==> config.mk <==
export PLATFORM = asap7
export DESIGN_NAME = time_stamp_counter
export DESIGN_NICKNAME = d
export VERILOG_FILES = /design/src/rtl/time_stamp_counter.sv
export SDC_FILE = /design/constraint.sdc
export NUM_CORES = 1
export LEC_CHECK = 0
export BUFFER_PORTS_ARGS = -buffer_cell BUFx2_ASAP7_75t_R
export CORE_ASPECT_RATIO = 1.75
export CORE_MARGIN = 0.75
export CORE_UTILIZATION = 64
export CORNER = BC
export CTS_CLUSTER_SIZE = 14
export DETAILED_ROUTE_END_ITERATION = 7
export GPL_TIMING_DRIVEN = 1
export HOLD_SLACK_MARGIN = 15.0
export PLACE_DENSITY = 0.87
export REMOVE_ABC_BUFFERS = 1
export SYNTH_ARGS = -nofsm -noshare
export SYNTH_HDL_FRONTEND = slang
export SYNTH_SLANG_ARGS = --single-unit
==> constraint.sdc <==
# times in ps, capacitances in fF
create_clock -name clk -period 1640 [get_ports clk]
set_input_delay 164 -clock clk [delete_from_list [all_inputs] [get_ports clk]]
set_output_delay 164 -clock clk [all_outputs]
set_load 5 [all_outputs]
==> src/rtl/time_stamp_counter.sv <==
`default_nettype none
// ============================================================================
// Module   : time_stamp_counter
// Purpose  : Free-running time-stamp counter with a 1 PPS / 1 PPMS / 1 PPUS time
//            base. Also contains a GPS 1PPS phase/frequency detector that drives
//            the software PLL, and can re-align the sub-second phase to GPS PPS.
// Revision : 1.0  initial release
// ============================================================================
module time_stamp_counter #(
  parameter int CLK_FREQ = 100_000_000,
  parameter int MS_DIV   = 100_000,
  parameter int US_DIV   = 100
) (
  input  logic        clk,
  input  logic        rst_n,
  input  logic        gps_1pps,
  input  logic        gps_3dfix_d,
  input  logic        tsc_read,
  input  logic        tsc_sync,
  input  logic        pfd_resync,
  output logic        gps_1pps_d,
  output logic        tsc_1pps_d,
  output logic        pll_trig,
  output logic        pfd_status,
  output logic [31:0] pdiff_1pps,
  output logic [31:0] fdiff_1pps,
  output logic [63:0] tsc_cnt,
  output logic [63:0] tsc_cnt1,
  output logic        tsc_1pps,
  output logic        tsc_1ppms,
  output logic        tsc_1ppus
);

  localparam int c_sub_w = $clog2(CLK_FREQ);
  localparam int c_ms_w  = $clog2(MS_DIV);
  localparam int c_us_w  = $clog2(US_DIV);

  localparam logic [c_sub_w-1:0] c_sub_last = c_sub_w'(CLK_FREQ - 1);
  localparam logic [c_ms_w-1:0]  c_ms_last  = c_ms_w'(MS_DIV - 1);
  localparam logic [c_us_w-1:0]  c_us_last  = c_us_w'(US_DIV - 1);
  // Captures below this value map to a positive phase error after the +2 offset
  localparam logic [31:0]        c_pos_lim  = 32'(CLK_FREQ / 2 - 2);
  localparam logic [31:0]        c_period   = 32'(CLK_FREQ);

  logic [63:0]        r_tsc_cnt;
  logic [63:0]        r_tsc_cnt1;
  logic [c_sub_w-1:0] r_sub_cnt;
  logic [c_ms_w-1:0]  r_ms_cnt;
  logic [c_us_w-1:0]  r_us_cnt;
  logic               r_tsc_1pps;
  logic               r_tsc_1ppms;
  logic               r_tsc_1ppus;
  logic               r_tsc_1pps_d;
  logic               r_gps_s1;
  logic               r_gps_s2;
  logic               r_gps_s3;
  logic               r_gps_1pps_d;
  logic               r_arm;
  logic [c_sub_w-1:0] r_cap;
  logic               r_cap_vld;
  logic               r_cap_sync;
  logic               r_pll_trig;
  logic [31:0]        r_pdiff;
  logic [31:0]        r_fdiff;
  logic [31:0]        r_prev_pdiff;
  logic [1:0]         r_vld_cnt;

  logic               w_arm_now;
  logic               w_resync;
  logic [31:0]        w_cap32;
  logic [31:0]        w_pdiff;
  logic [31:0]        w_fdiff;
  logic               w_first;

  // A sync request arriving on the same edge as a GPS event takes effect immediately
  assign w_arm_now = r_arm | tsc_sync;
  assign w_resync  = r_gps_1pps_d & w_arm_now;

  // Free-running count and software snapshot of it
  always_ff @(posedge clk or negedge rst_n) begin
    if (!rst_n) begin
      r_tsc_cnt  <= '0;
      r_tsc_cnt1 <= '0;
    end else begin
      r_tsc_cnt <= r_tsc_cnt + 64'd1;
      if (tsc_read) r_tsc_cnt1 <= r_tsc_cnt;
    end
  end

  // Sub-second / ms / us dividers; a resync loads them all to their last count
  always_ff @(posedge clk or negedge rst_n) begin
    if (!rst_n) begin
      r_sub_cnt    <= '0;
      r_ms_cnt     <= '0;
      r_us_cnt     <= '0;
      r_tsc_1pps   <= 1'b0;
      r_tsc_1ppms  <= 1'b0;
      r_tsc_1ppus  <= 1'b0;
      r_tsc_1pps_d <= 1'b0;
    end else begin
      r_tsc_1pps   <= (r_sub_cnt == c_sub_last);
      r_tsc_1ppms  <= (r_ms_cnt == c_ms_last);
      r_tsc_1ppus  <= (r_us_cnt == c_us_last);
      r_tsc_1pps_d <= r_tsc_1pps;
      if (w_resync) begin
        r_sub_cnt <= c_sub_last;
        r_ms_cnt  <= c_ms_last;
        r_us_cnt  <= c_us_last;
      end else begin
        r_sub_cnt <= (r_sub_cnt == c_sub_last) ? '0 : r_sub_cnt + 1'b1;
        r_ms_cnt  <= (r_ms_cnt == c_ms_last)   ? '0 : r_ms_cnt + 1'b1;
        r_us_cnt  <= (r_us_cnt == c_us_last)   ? '0 : r_us_cnt + 1'b1;
      end
    end
  end

  // GPS PPS synchronizer, rising-edge detect and resync arm flag
  always_ff @(posedge clk or negedge rst_n) begin
    if (!rst_n) begin
      r_gps_s1     <= 1'b0;
      r_gps_s2     <= 1'b0;
      r_gps_s3     <= 1'b0;
      r_gps_1pps_d <= 1'b0;
      r_arm        <= 1'b0;
    end else begin
      r_gps_s1     <= gps_1pps;
      r_gps_s2     <= r_gps_s1;
      r_gps_s3     <= r_gps_s2;
      r_gps_1pps_d <= r_gps_s2 & ~r_gps_s3;
      r_arm        <= w_arm_now & ~w_resync;
    end
  end

  // Capture stage: sub-second phase at the GPS edge
  always_ff @(posedge clk or negedge rst_n) begin
    if (!rst_n) begin
      r_cap      <= '0;
      r_cap_vld  <= 1'b0;
      r_cap_sync <= 1'b0;
    end else begin
      r_cap_vld  <= r_gps_1pps_d;
      r_cap_sync <= w_resync;
      if (r_gps_1pps_d) r_cap <= r_sub_cnt;
    end
  end

  // Phase error is the capture offset by 2 clks, folded into a symmetric range
  always_comb begin
    w_cap32 = 32'(r_cap);
    w_pdiff = '0;
    w_first = pfd_resync | r_cap_sync | (r_vld_cnt == 2'd0);
    if (!r_cap_sync) begin
      if (w_cap32 < c_pos_lim) w_pdiff = w_cap32 + 32'd2;
      else                     w_pdiff = w_cap32 + 32'd2 - c_period;
    end
    w_fdiff = w_first ? 32'd0 : (w_pdiff - r_prev_pdiff);
  end

  // PFD output registers and capture history
  always_ff @(posedge clk or negedge rst_n) begin
    if (!rst_n) begin
      r_pll_trig   <= 1'b0;
      r_pdiff      <= '0;
      r_fdiff      <= '0;
      r_prev_pdiff <= '0;
      r_vld_cnt    <= '0;
    end else begin
      r_pll_trig <= r_cap_vld;
      if (r_cap_vld) begin
        r_pdiff      <= w_pdiff;
        r_fdiff      <= w_fdiff;
        r_prev_pdiff <= w_pdiff;
        if (w_first)                 r_vld_cnt <= 2'd1;
        else if (r_vld_cnt != 2'd2)  r_vld_cnt <= r_vld_cnt + 2'd1;
      end else if (pfd_resync) begin
        r_prev_pdiff <= '0;
        r_vld_cnt    <= '0;
      end
    end
  end

  assign gps_1pps_d = r_gps_1pps_d;
  assign tsc_1pps_d = r_tsc_1pps_d;
  assign pll_trig   = r_pll_trig;
  assign pfd_status = r_vld_cnt[1] & gps_3dfix_d;
  assign pdiff_1pps = r_pdiff;
  assign fdiff_1pps = r_fdiff;
  assign tsc_cnt    = r_tsc_cnt;
  assign tsc_cnt1   = r_tsc_cnt1;
  assign tsc_1pps   = r_tsc_1pps;
  assign tsc_1ppms  = r_tsc_1ppms;
  assign tsc_1ppus  = r_tsc_1ppus;

endmodule
`default_nettype wire

==> results of run 1 <==
==> flip-flops by register name, summed over array words and instances, names as in the netlist, 2 cells and up <==
name,cells
tsc_cnt,64
r_cap,27
r_vld_cnt,2
r_sub_cnt,27
r_ms_cnt,17
r_us_cnt,7
r_prev_pdiff,27
fdiff_1pps,30
pdiff_1pps,27
tsc_cnt1,64
==> path summary, 6_finish.rpt <==
check | endpoint | slack [ps] | depth (start not counted)
min reg2reg | r_gps_s2 | 27 | 1
max in group asynchronous | r_sub_cnt[2] | 1383 | 2
min | r_gps_s2 | 27 | 1
min in group asynchronous | tsc_cnt1[62] | 92 | 1
max | tsc_cnt[63] | 1016 | 14
max reg2reg | tsc_cnt[63] | 1016 | 14
==> through the flow <==
step / utilization, % / worst slack, ps / power (mW)
6_report: 74.49 / 1016 / 1.279
5_1_grt: 74.49 / 1005 / 1.318
4_1_cts: 74.49 / 1023 / 1.280
3_5_place_dp: 72.39 / 1024 / 1.048
3_3_place_gp: 72.39 / 1031 / 1.038
2_1_floorplan: - / 1055 / 0.9587
==> routing by layer <==
metal  vias to the layer above  wire (µm)  global-route usage [%]
M1                        5950          -                       -
M2                        8758       1280                   22.85
M3                         863       2445                   28.54
M4                          91        488                   4.552
M5                           0         86                   1.969
M6                           0          0                       0
M7                           -          0                       0
==> critical path, cell delays in order (launching register included) <==
cell	delay (ps)
DFFASRHQNx1	57
OR5x1	48
OR5x2	50
OR5x1	53
OR5x1	53
OR4x2	45
OR3x2	32
OR3x2	31
OR4x2	38
OR4x2	38
OR5x1	42
OR3x2	32
OR3x2	33
OR5x1	38
XNOR2x1	10
==> kinds of logic (layout without fill, tap and decap cells) <==
| logic type | after synthesis | in the layout | share of synthesized area, % |
|---|---|---|---|
| xor gates and xnor gates | 132 | 132 | 8.828 |
| buffers and inverters | 326 | 484 | 6.929 |
| DFF | 304 | 304 | 47.96 |
| other | 1 | 304 | 0.01820 |
| AOI/OAI and AO/OA | 380 | 380 | 17.43 |
| adders and majority gates | 13 | 13 | 0.7706 |
| and+or+nand+nor | 466 | 466 | 18.06 |
==> placed cells by master (no fill, tap or decap), drive strengths merged, types with 3 or more instances in the layout <==
cell       instances
AO31               3
OR3               66
TIEHI            304
AOI21             33
MAJ               11
OA21              98
XOR2              44
NAND2            115
OR2               45
OR5               17
AO21             107
NAND3              6
OAI21             44
OA31               3
AND3              49
INV              247
AO221              6
OAI22             14
NOR2              35
DFFASRHQN        304
AND4              13
AO32              30
BUF              237
AND2              83
AOI22              4
AOI211             6
OR4               30
AO22              10
OA211             18
AND5               5
XNOR2             88
==> power by group through the flow <==
stage	clock network (mW)	registers, mW	logic (mW)
2_1_floorplan	0	0.345	0.614
3_3_place_gp	0	0.348	0.690
3_5_place_dp	0	0.350	0.698
4_1_cts	0.234	0.346	0.700
5_1_grt	0.243	0.350	0.726
6_report	0.233	0.346	0.700
==> area by class of cell <==
class                      instances  area, µm²  area share, %
tap                              188      5.482          1.982
sequential                       304      115.2          41.65
timing repair buffer             212      15.76          5.697
clock inverter                     2     0.2187        0.07905
clock buffer                      25      7.582          2.740
tie                              304      13.30          4.806
multi-input combinational        991      108.4          39.17
inverter                         245      10.72          3.874
==> flow_summary.json, run 1 <==
{
  "max_freq_ghz": 1.604,
  "async_flop_share_pct": 100.0,
  "yosys.cell_count.top_type": "DFFASRHQNx1",
  "cap_violations": 0,
  "rsz0062_at_grt": "no",
  "fillers": 1769,
  "firstDrtPassIters": 4,
  "path_clk_slew_ps": 12,
  "p_sw_mw": 0.4909,
  "internal_power_mw": 0.7883,
  "clock-sinks": 304,
  "min_period_ps": 623.5,
  "required_ps": 1697,
  "drcViolationCount": 0,
  "worstSetupStartpoint": "tsc_cnt[0]",
  "p_leak_nw": 143.3,
  "grt_use_total_pct": 11.98,
  "htreeDepth": 1,
  "grt_start_max_net_pins": 125,
  "final-hold-violation-count": 0,
  "gp_congestion": 0.5784,
  "synth_top_area_share_pct": 47.96,
  "row_count": 94,
  "grt_pass1_wl_mm": 7.125,
  "cts_resized": 0,
  "slew_violations": 0,
  "portBuffers": 205,
  "slew_headroom_pct": 26.24,
  "seq_area_frac_synth_pct": 47.96,
  "combinationalPowerShare_pct": 54.7,
  "stdcell_area_um2": 276.7,
  "antenna_cells": 0,
  "skew_ps": 10.19,
  "syn-cell-area_um2": 240.3,
  "final_cells": 2271,
  "power_frac_clock_pct": 18.2,
  "power_density_nw_per_um2": 4624,
  "dieArea_um2": 438.1,
  "ant_nets": 0,
  "fin_crit_sh_pct": 38.02,
  "pwr-share-seq_pct": 27.1,
  "clock_latency_ps": 74,
  "synthFlopType": "DFFASRHQNx1",
  "status": "completed",
  "drt_iter0_markers": 389,
  "endpoint_kind": "flop",
  "syn_inst": 1622,
  "grt_pass1_vias": 15207,
  "clock-root-buffer": "BUFx8",
  "tightest_slew_ps": 236.0,
  "start_util_pct": 64.70,
  "drive_gt1_share_pct": 31.40,
  "avgViaCountPerCell": 6.897,
  "ir_worst_vdd_uv": 2780,
  "die_w_um": 16.15,
  "syn2layout_area_growth_pct": 15.13,
  "synth_top_cell_by_area": "DFFASRHQNx1",
  "post-cts-setup-buffers": 0,
  "hold_class": "reg -> reg",
  "nets": 2092,
  "synth.area.top_cells": "DFFASRHQNx1 (48%), XNOR2x2 (5.7%), INVx1 (4.5%), NAND2x1 (4.2%), OA21x2 (4.2%)",
  "synth_cell_types": 44,
  "fin_tns_setup_ps": 0,
  "cts_tree": "built",
  "routed_wirelength_mm": 4.300,
  "avgSynthCellArea_um2": 0.1481,
  "path_max_fanout": 7,
  "whs_ps": 27.36,
  "switching_share_pct": 38.37,
  "yosys_warnings": 1,
  "postCtsHoldBufs": 0,
  "cp-start-kind": "flop",
  "setup_viol": 0,
  "timing_worst_setup_path_type": "reg -> reg",
  "die_height_um": 27.13,
  "placed_cell_area_um2": 268.9,
  "wl_per_cell_um": 1.893,
  "yosys-top-cells-count": "DFFASRHQNx1 (304), INVx1 (245), NAND2x1 (115)",
  "core_um2": 371.4,
  "placed_cells_incl_taps": 2244,
  "grt_remaining_overflow": 0,
  "num_vias": 15662,
  "pin_count": 206,
  "dpl.hpwl_mm": 3.204,
  "cts-buffers-inserted": 25,
  "worstHoldStart": "r_gps_s1",
  "synth-seq-cells": 304,
  "rr_startpoint": "tsc_cnt[0]",
  "clock_path_buffers": 3,
  "cp.arrival_ps": 680
}
No activity file was read; power rests on OpenSTA's default activity.
==> run 2: changes to the inputs <==
--- a/config.mk
+++ b/config.mk
@@ -8,13 +8,13 @@
 export BUFFER_PORTS_ARGS = -buffer_cell BUFx2_ASAP7_75t_R
 export CORE_ASPECT_RATIO = 1.75
 export CORE_MARGIN = 0.75
-export CORE_UTILIZATION = 64
+export CORE_UTILIZATION = 54
 export CORNER = BC
 export CTS_CLUSTER_SIZE = 14
 export DETAILED_ROUTE_END_ITERATION = 7
 export GPL_TIMING_DRIVEN = 1
 export HOLD_SLACK_MARGIN = 15.0
-export PLACE_DENSITY = 0.87
+export PLACE_DENSITY = 0.79
 export REMOVE_ABC_BUFFERS = 1
 export SYNTH_ARGS = -nofsm -noshare
 export SYNTH_HDL_FRONTEND = slang
==> constraint.sdc (replaced) <==
# times in ps, capacitances in fF
create_clock -name clk -period 570 [get_ports clk]
set_input_delay 57 -clock clk [delete_from_list [all_inputs] [get_ports clk]]
set_output_delay 57 -clock clk [all_outputs]
set_load 5 [all_outputs]
==> run 2 against run 1 <==
  * Utilization decreased by 12 points
  * First-iteration DRC count shrank 1.8%
  * Sequential share of layout area down 0.26 points
  * Final cell count is 1.5% higher
  * Clock-buffer cell count unchanged
  * Combinational power rose to 2.9 times the previous value
  * Highest routed layer unchanged
  * Register-to-register slack worse by 1000 ps
  * Worst hold slack got worse by 34 ps
  * The flow now finishes with violations (hold timing)
  * Global-route usage decreased by 1.7 points
  * Cell area up 0.63%
  * Sequential cell count unchanged
==> flow_summary.json, run 2 (synthesis results as in run 1) <==
{
  "status": "complete, but fails checks",
  "violations": "hold timing",
  "portBuffers": 205,
  "fin_crit_sh_pct": 97.87,
  "row_count": 103,
  "clock-root-buffer": "BUFx8",
  "grt_pass1_wl_mm": 7.153,
  "firstDrtPassIters": 6,
  "cp-start-kind": "flop",
  "reg2reg_setup_slack_ps": 12,
  "syn2layout_area_growth_pct": 15.85,
  "cap_violations": 0,
  "whs_ps": -6.580,
  "nets": 2109,
  "clock_path_buffers": 3,
  "ant_nets": 0,
  "cts_resized": 0,
  "die_w_um": 17.45,
  "clock-sinks": 304,
  "p_total_mw": 3.672,
  "grt_start_max_net_pins": 140,
  "postLayoutCoreUtil_pct": 62.84,
  "fin_tns_setup_ps": 0,
  "wl_per_cell_um": 1.898,
  "antenna_cells": 0,
  "avgViaCountPerCell": 6.797,
  "final-hold-violation-count": 3,
  "placed_cells_incl_taps": 2270,
  "placed_cell_area_um2": 270.1,
  "layout_common_cells": "DFFASRHQNx1 (304), TIEHIx1 (304), INVx1 (245), BUFx2 (212), NAND2x1 (115)",
  "min_period_ps": 557.9,
  "power_density_nw_per_um2": 13190,
  "worstRegToRegCells": 14,
  "num_vias": 15666,
  "max_freq_ghz": 1.793,
  "drive_gt1_share_pct": 31.92,
  "die_height_um": 29.41,
  "stdcell_area_um2": 278.4,
  "endpoint_kind": "flop",
  "rsz0062_at_grt": "no",
  "layout_setup_ws_ps": 12.15,
  "required_ps": 626,
  "cts_tree": "built",
  "dpl.hpwl_mm": 3.262,
  "drt_iter0_markers": 382,
  "cp.arrival_ps": 614,
  "p_leak_nw": 144.6,
  "r2r-end": "tsc_cnt[63]",
  "htreeDepth": 1,
  "hold_class": "in -> async",
  "setup_viol": 0,
  "dieArea_um2": 513.0,
  "grt_use_total_pct": 10.29,
  "cts-buffers-inserted": 25,
  "core_um2": 443.0,
  "slew_headroom_pct": 2.258,
  "post-cts-setup-buffers": 0,
  "rr_startpoint": "tsc_cnt[2]",
  "pin_count": 206,
  "clock_latency_ps": 73,
  "slew_violations": 0,
  "drcViolationCount": 0,
  "start_util_pct": 54.24,
  "routed_wirelength_mm": 4.376,
  "pre_cts_ws_ps": 18.10,
  "tightest_slew_ps": 312.8,
  "skew_ps": 8.782,
  "gp_congestion": 0.5622,
  "grt_remaining_overflow": 0,
  "path_clk_slew_ps": 10,
  "path_max_fanout": 6,
  "timing_worst_setup_path_type": "reg -> reg",
  "final_cells": 2305,
  "grt_pass1_vias": 15184,
  "ir_worst_vdd_uv": 8750
}
## run 2: what timing repair did
item,4_1_cts,5_1_grt
hold buffers,9,0
endpoints found under the hold margin,29,0
endpoints found under the setup margin,0,0
## run 2: area by class of cell
class / instances / area (µm²)
fill: 2276 / 164.6
sequential: 304 / 115.2
multi-input combinational: 991 / 108.4
timing repair buffer: 229 / 17.12
tie: 304 / 13.30
inverter: 245 / 10.72
clock buffer: 25 / 7.582
tap: 206 / 6.007
clock inverter: 1 / 0.07290
## run 2: worst max-delay path: stages (launching register included)
cell and delay [ps]:
DFFASRHQNx1 51, OR5x1 39, OR5x2 42, OR5x1 35, OR5x1 36, OR4x2 41, OR3x2 32, OR3x2 31
OR4x2 38, OR4x2 38, OR5x1 42, OR3x2 32, OR3x2 33, OR5x1 38, XNOR2x1 10
## run 2: where the power goes
group / internal, mW / total [mW] / switching, mW
registers: 0.843 / 0.996 / 0.154
clock network: 0.378 / 0.662 / 0.284
logic: 1.05 / 2.01 / 0.967
## run 2: routing by layer
layer | up-vias | global-route usage [%] | routed length, µm
M6 | 0 | 0 | 0
M5 | 0 | 1.803 | 89
M4 | 96 | 3.747 | 453
M7 | - | 0 | 0
M2 | 8758 | 19.74 | 1353
M1 | 5982 | - | -
M3 | 830 | 24.39 | 2479
## run 2: worst max path at each step
stage	startpoint	to	slack [ps]	cells after the start
6_report	tsc_cnt[2]	tsc_cnt[63]	12	14
5_1_grt	tsc_cnt[2]	tsc_cnt[63]	4	14
4_1_cts	tsc_cnt[2]	tsc_cnt[63]	15	14
3_5_place_dp	tsc_cnt[2]	tsc_cnt[63]	18	14
3_3_place_gp	tsc_cnt[2]	tsc_cnt[63]	22	14
2_1_floorplan	tsc_cnt[0]	tsc_cnt[63]	-15	14
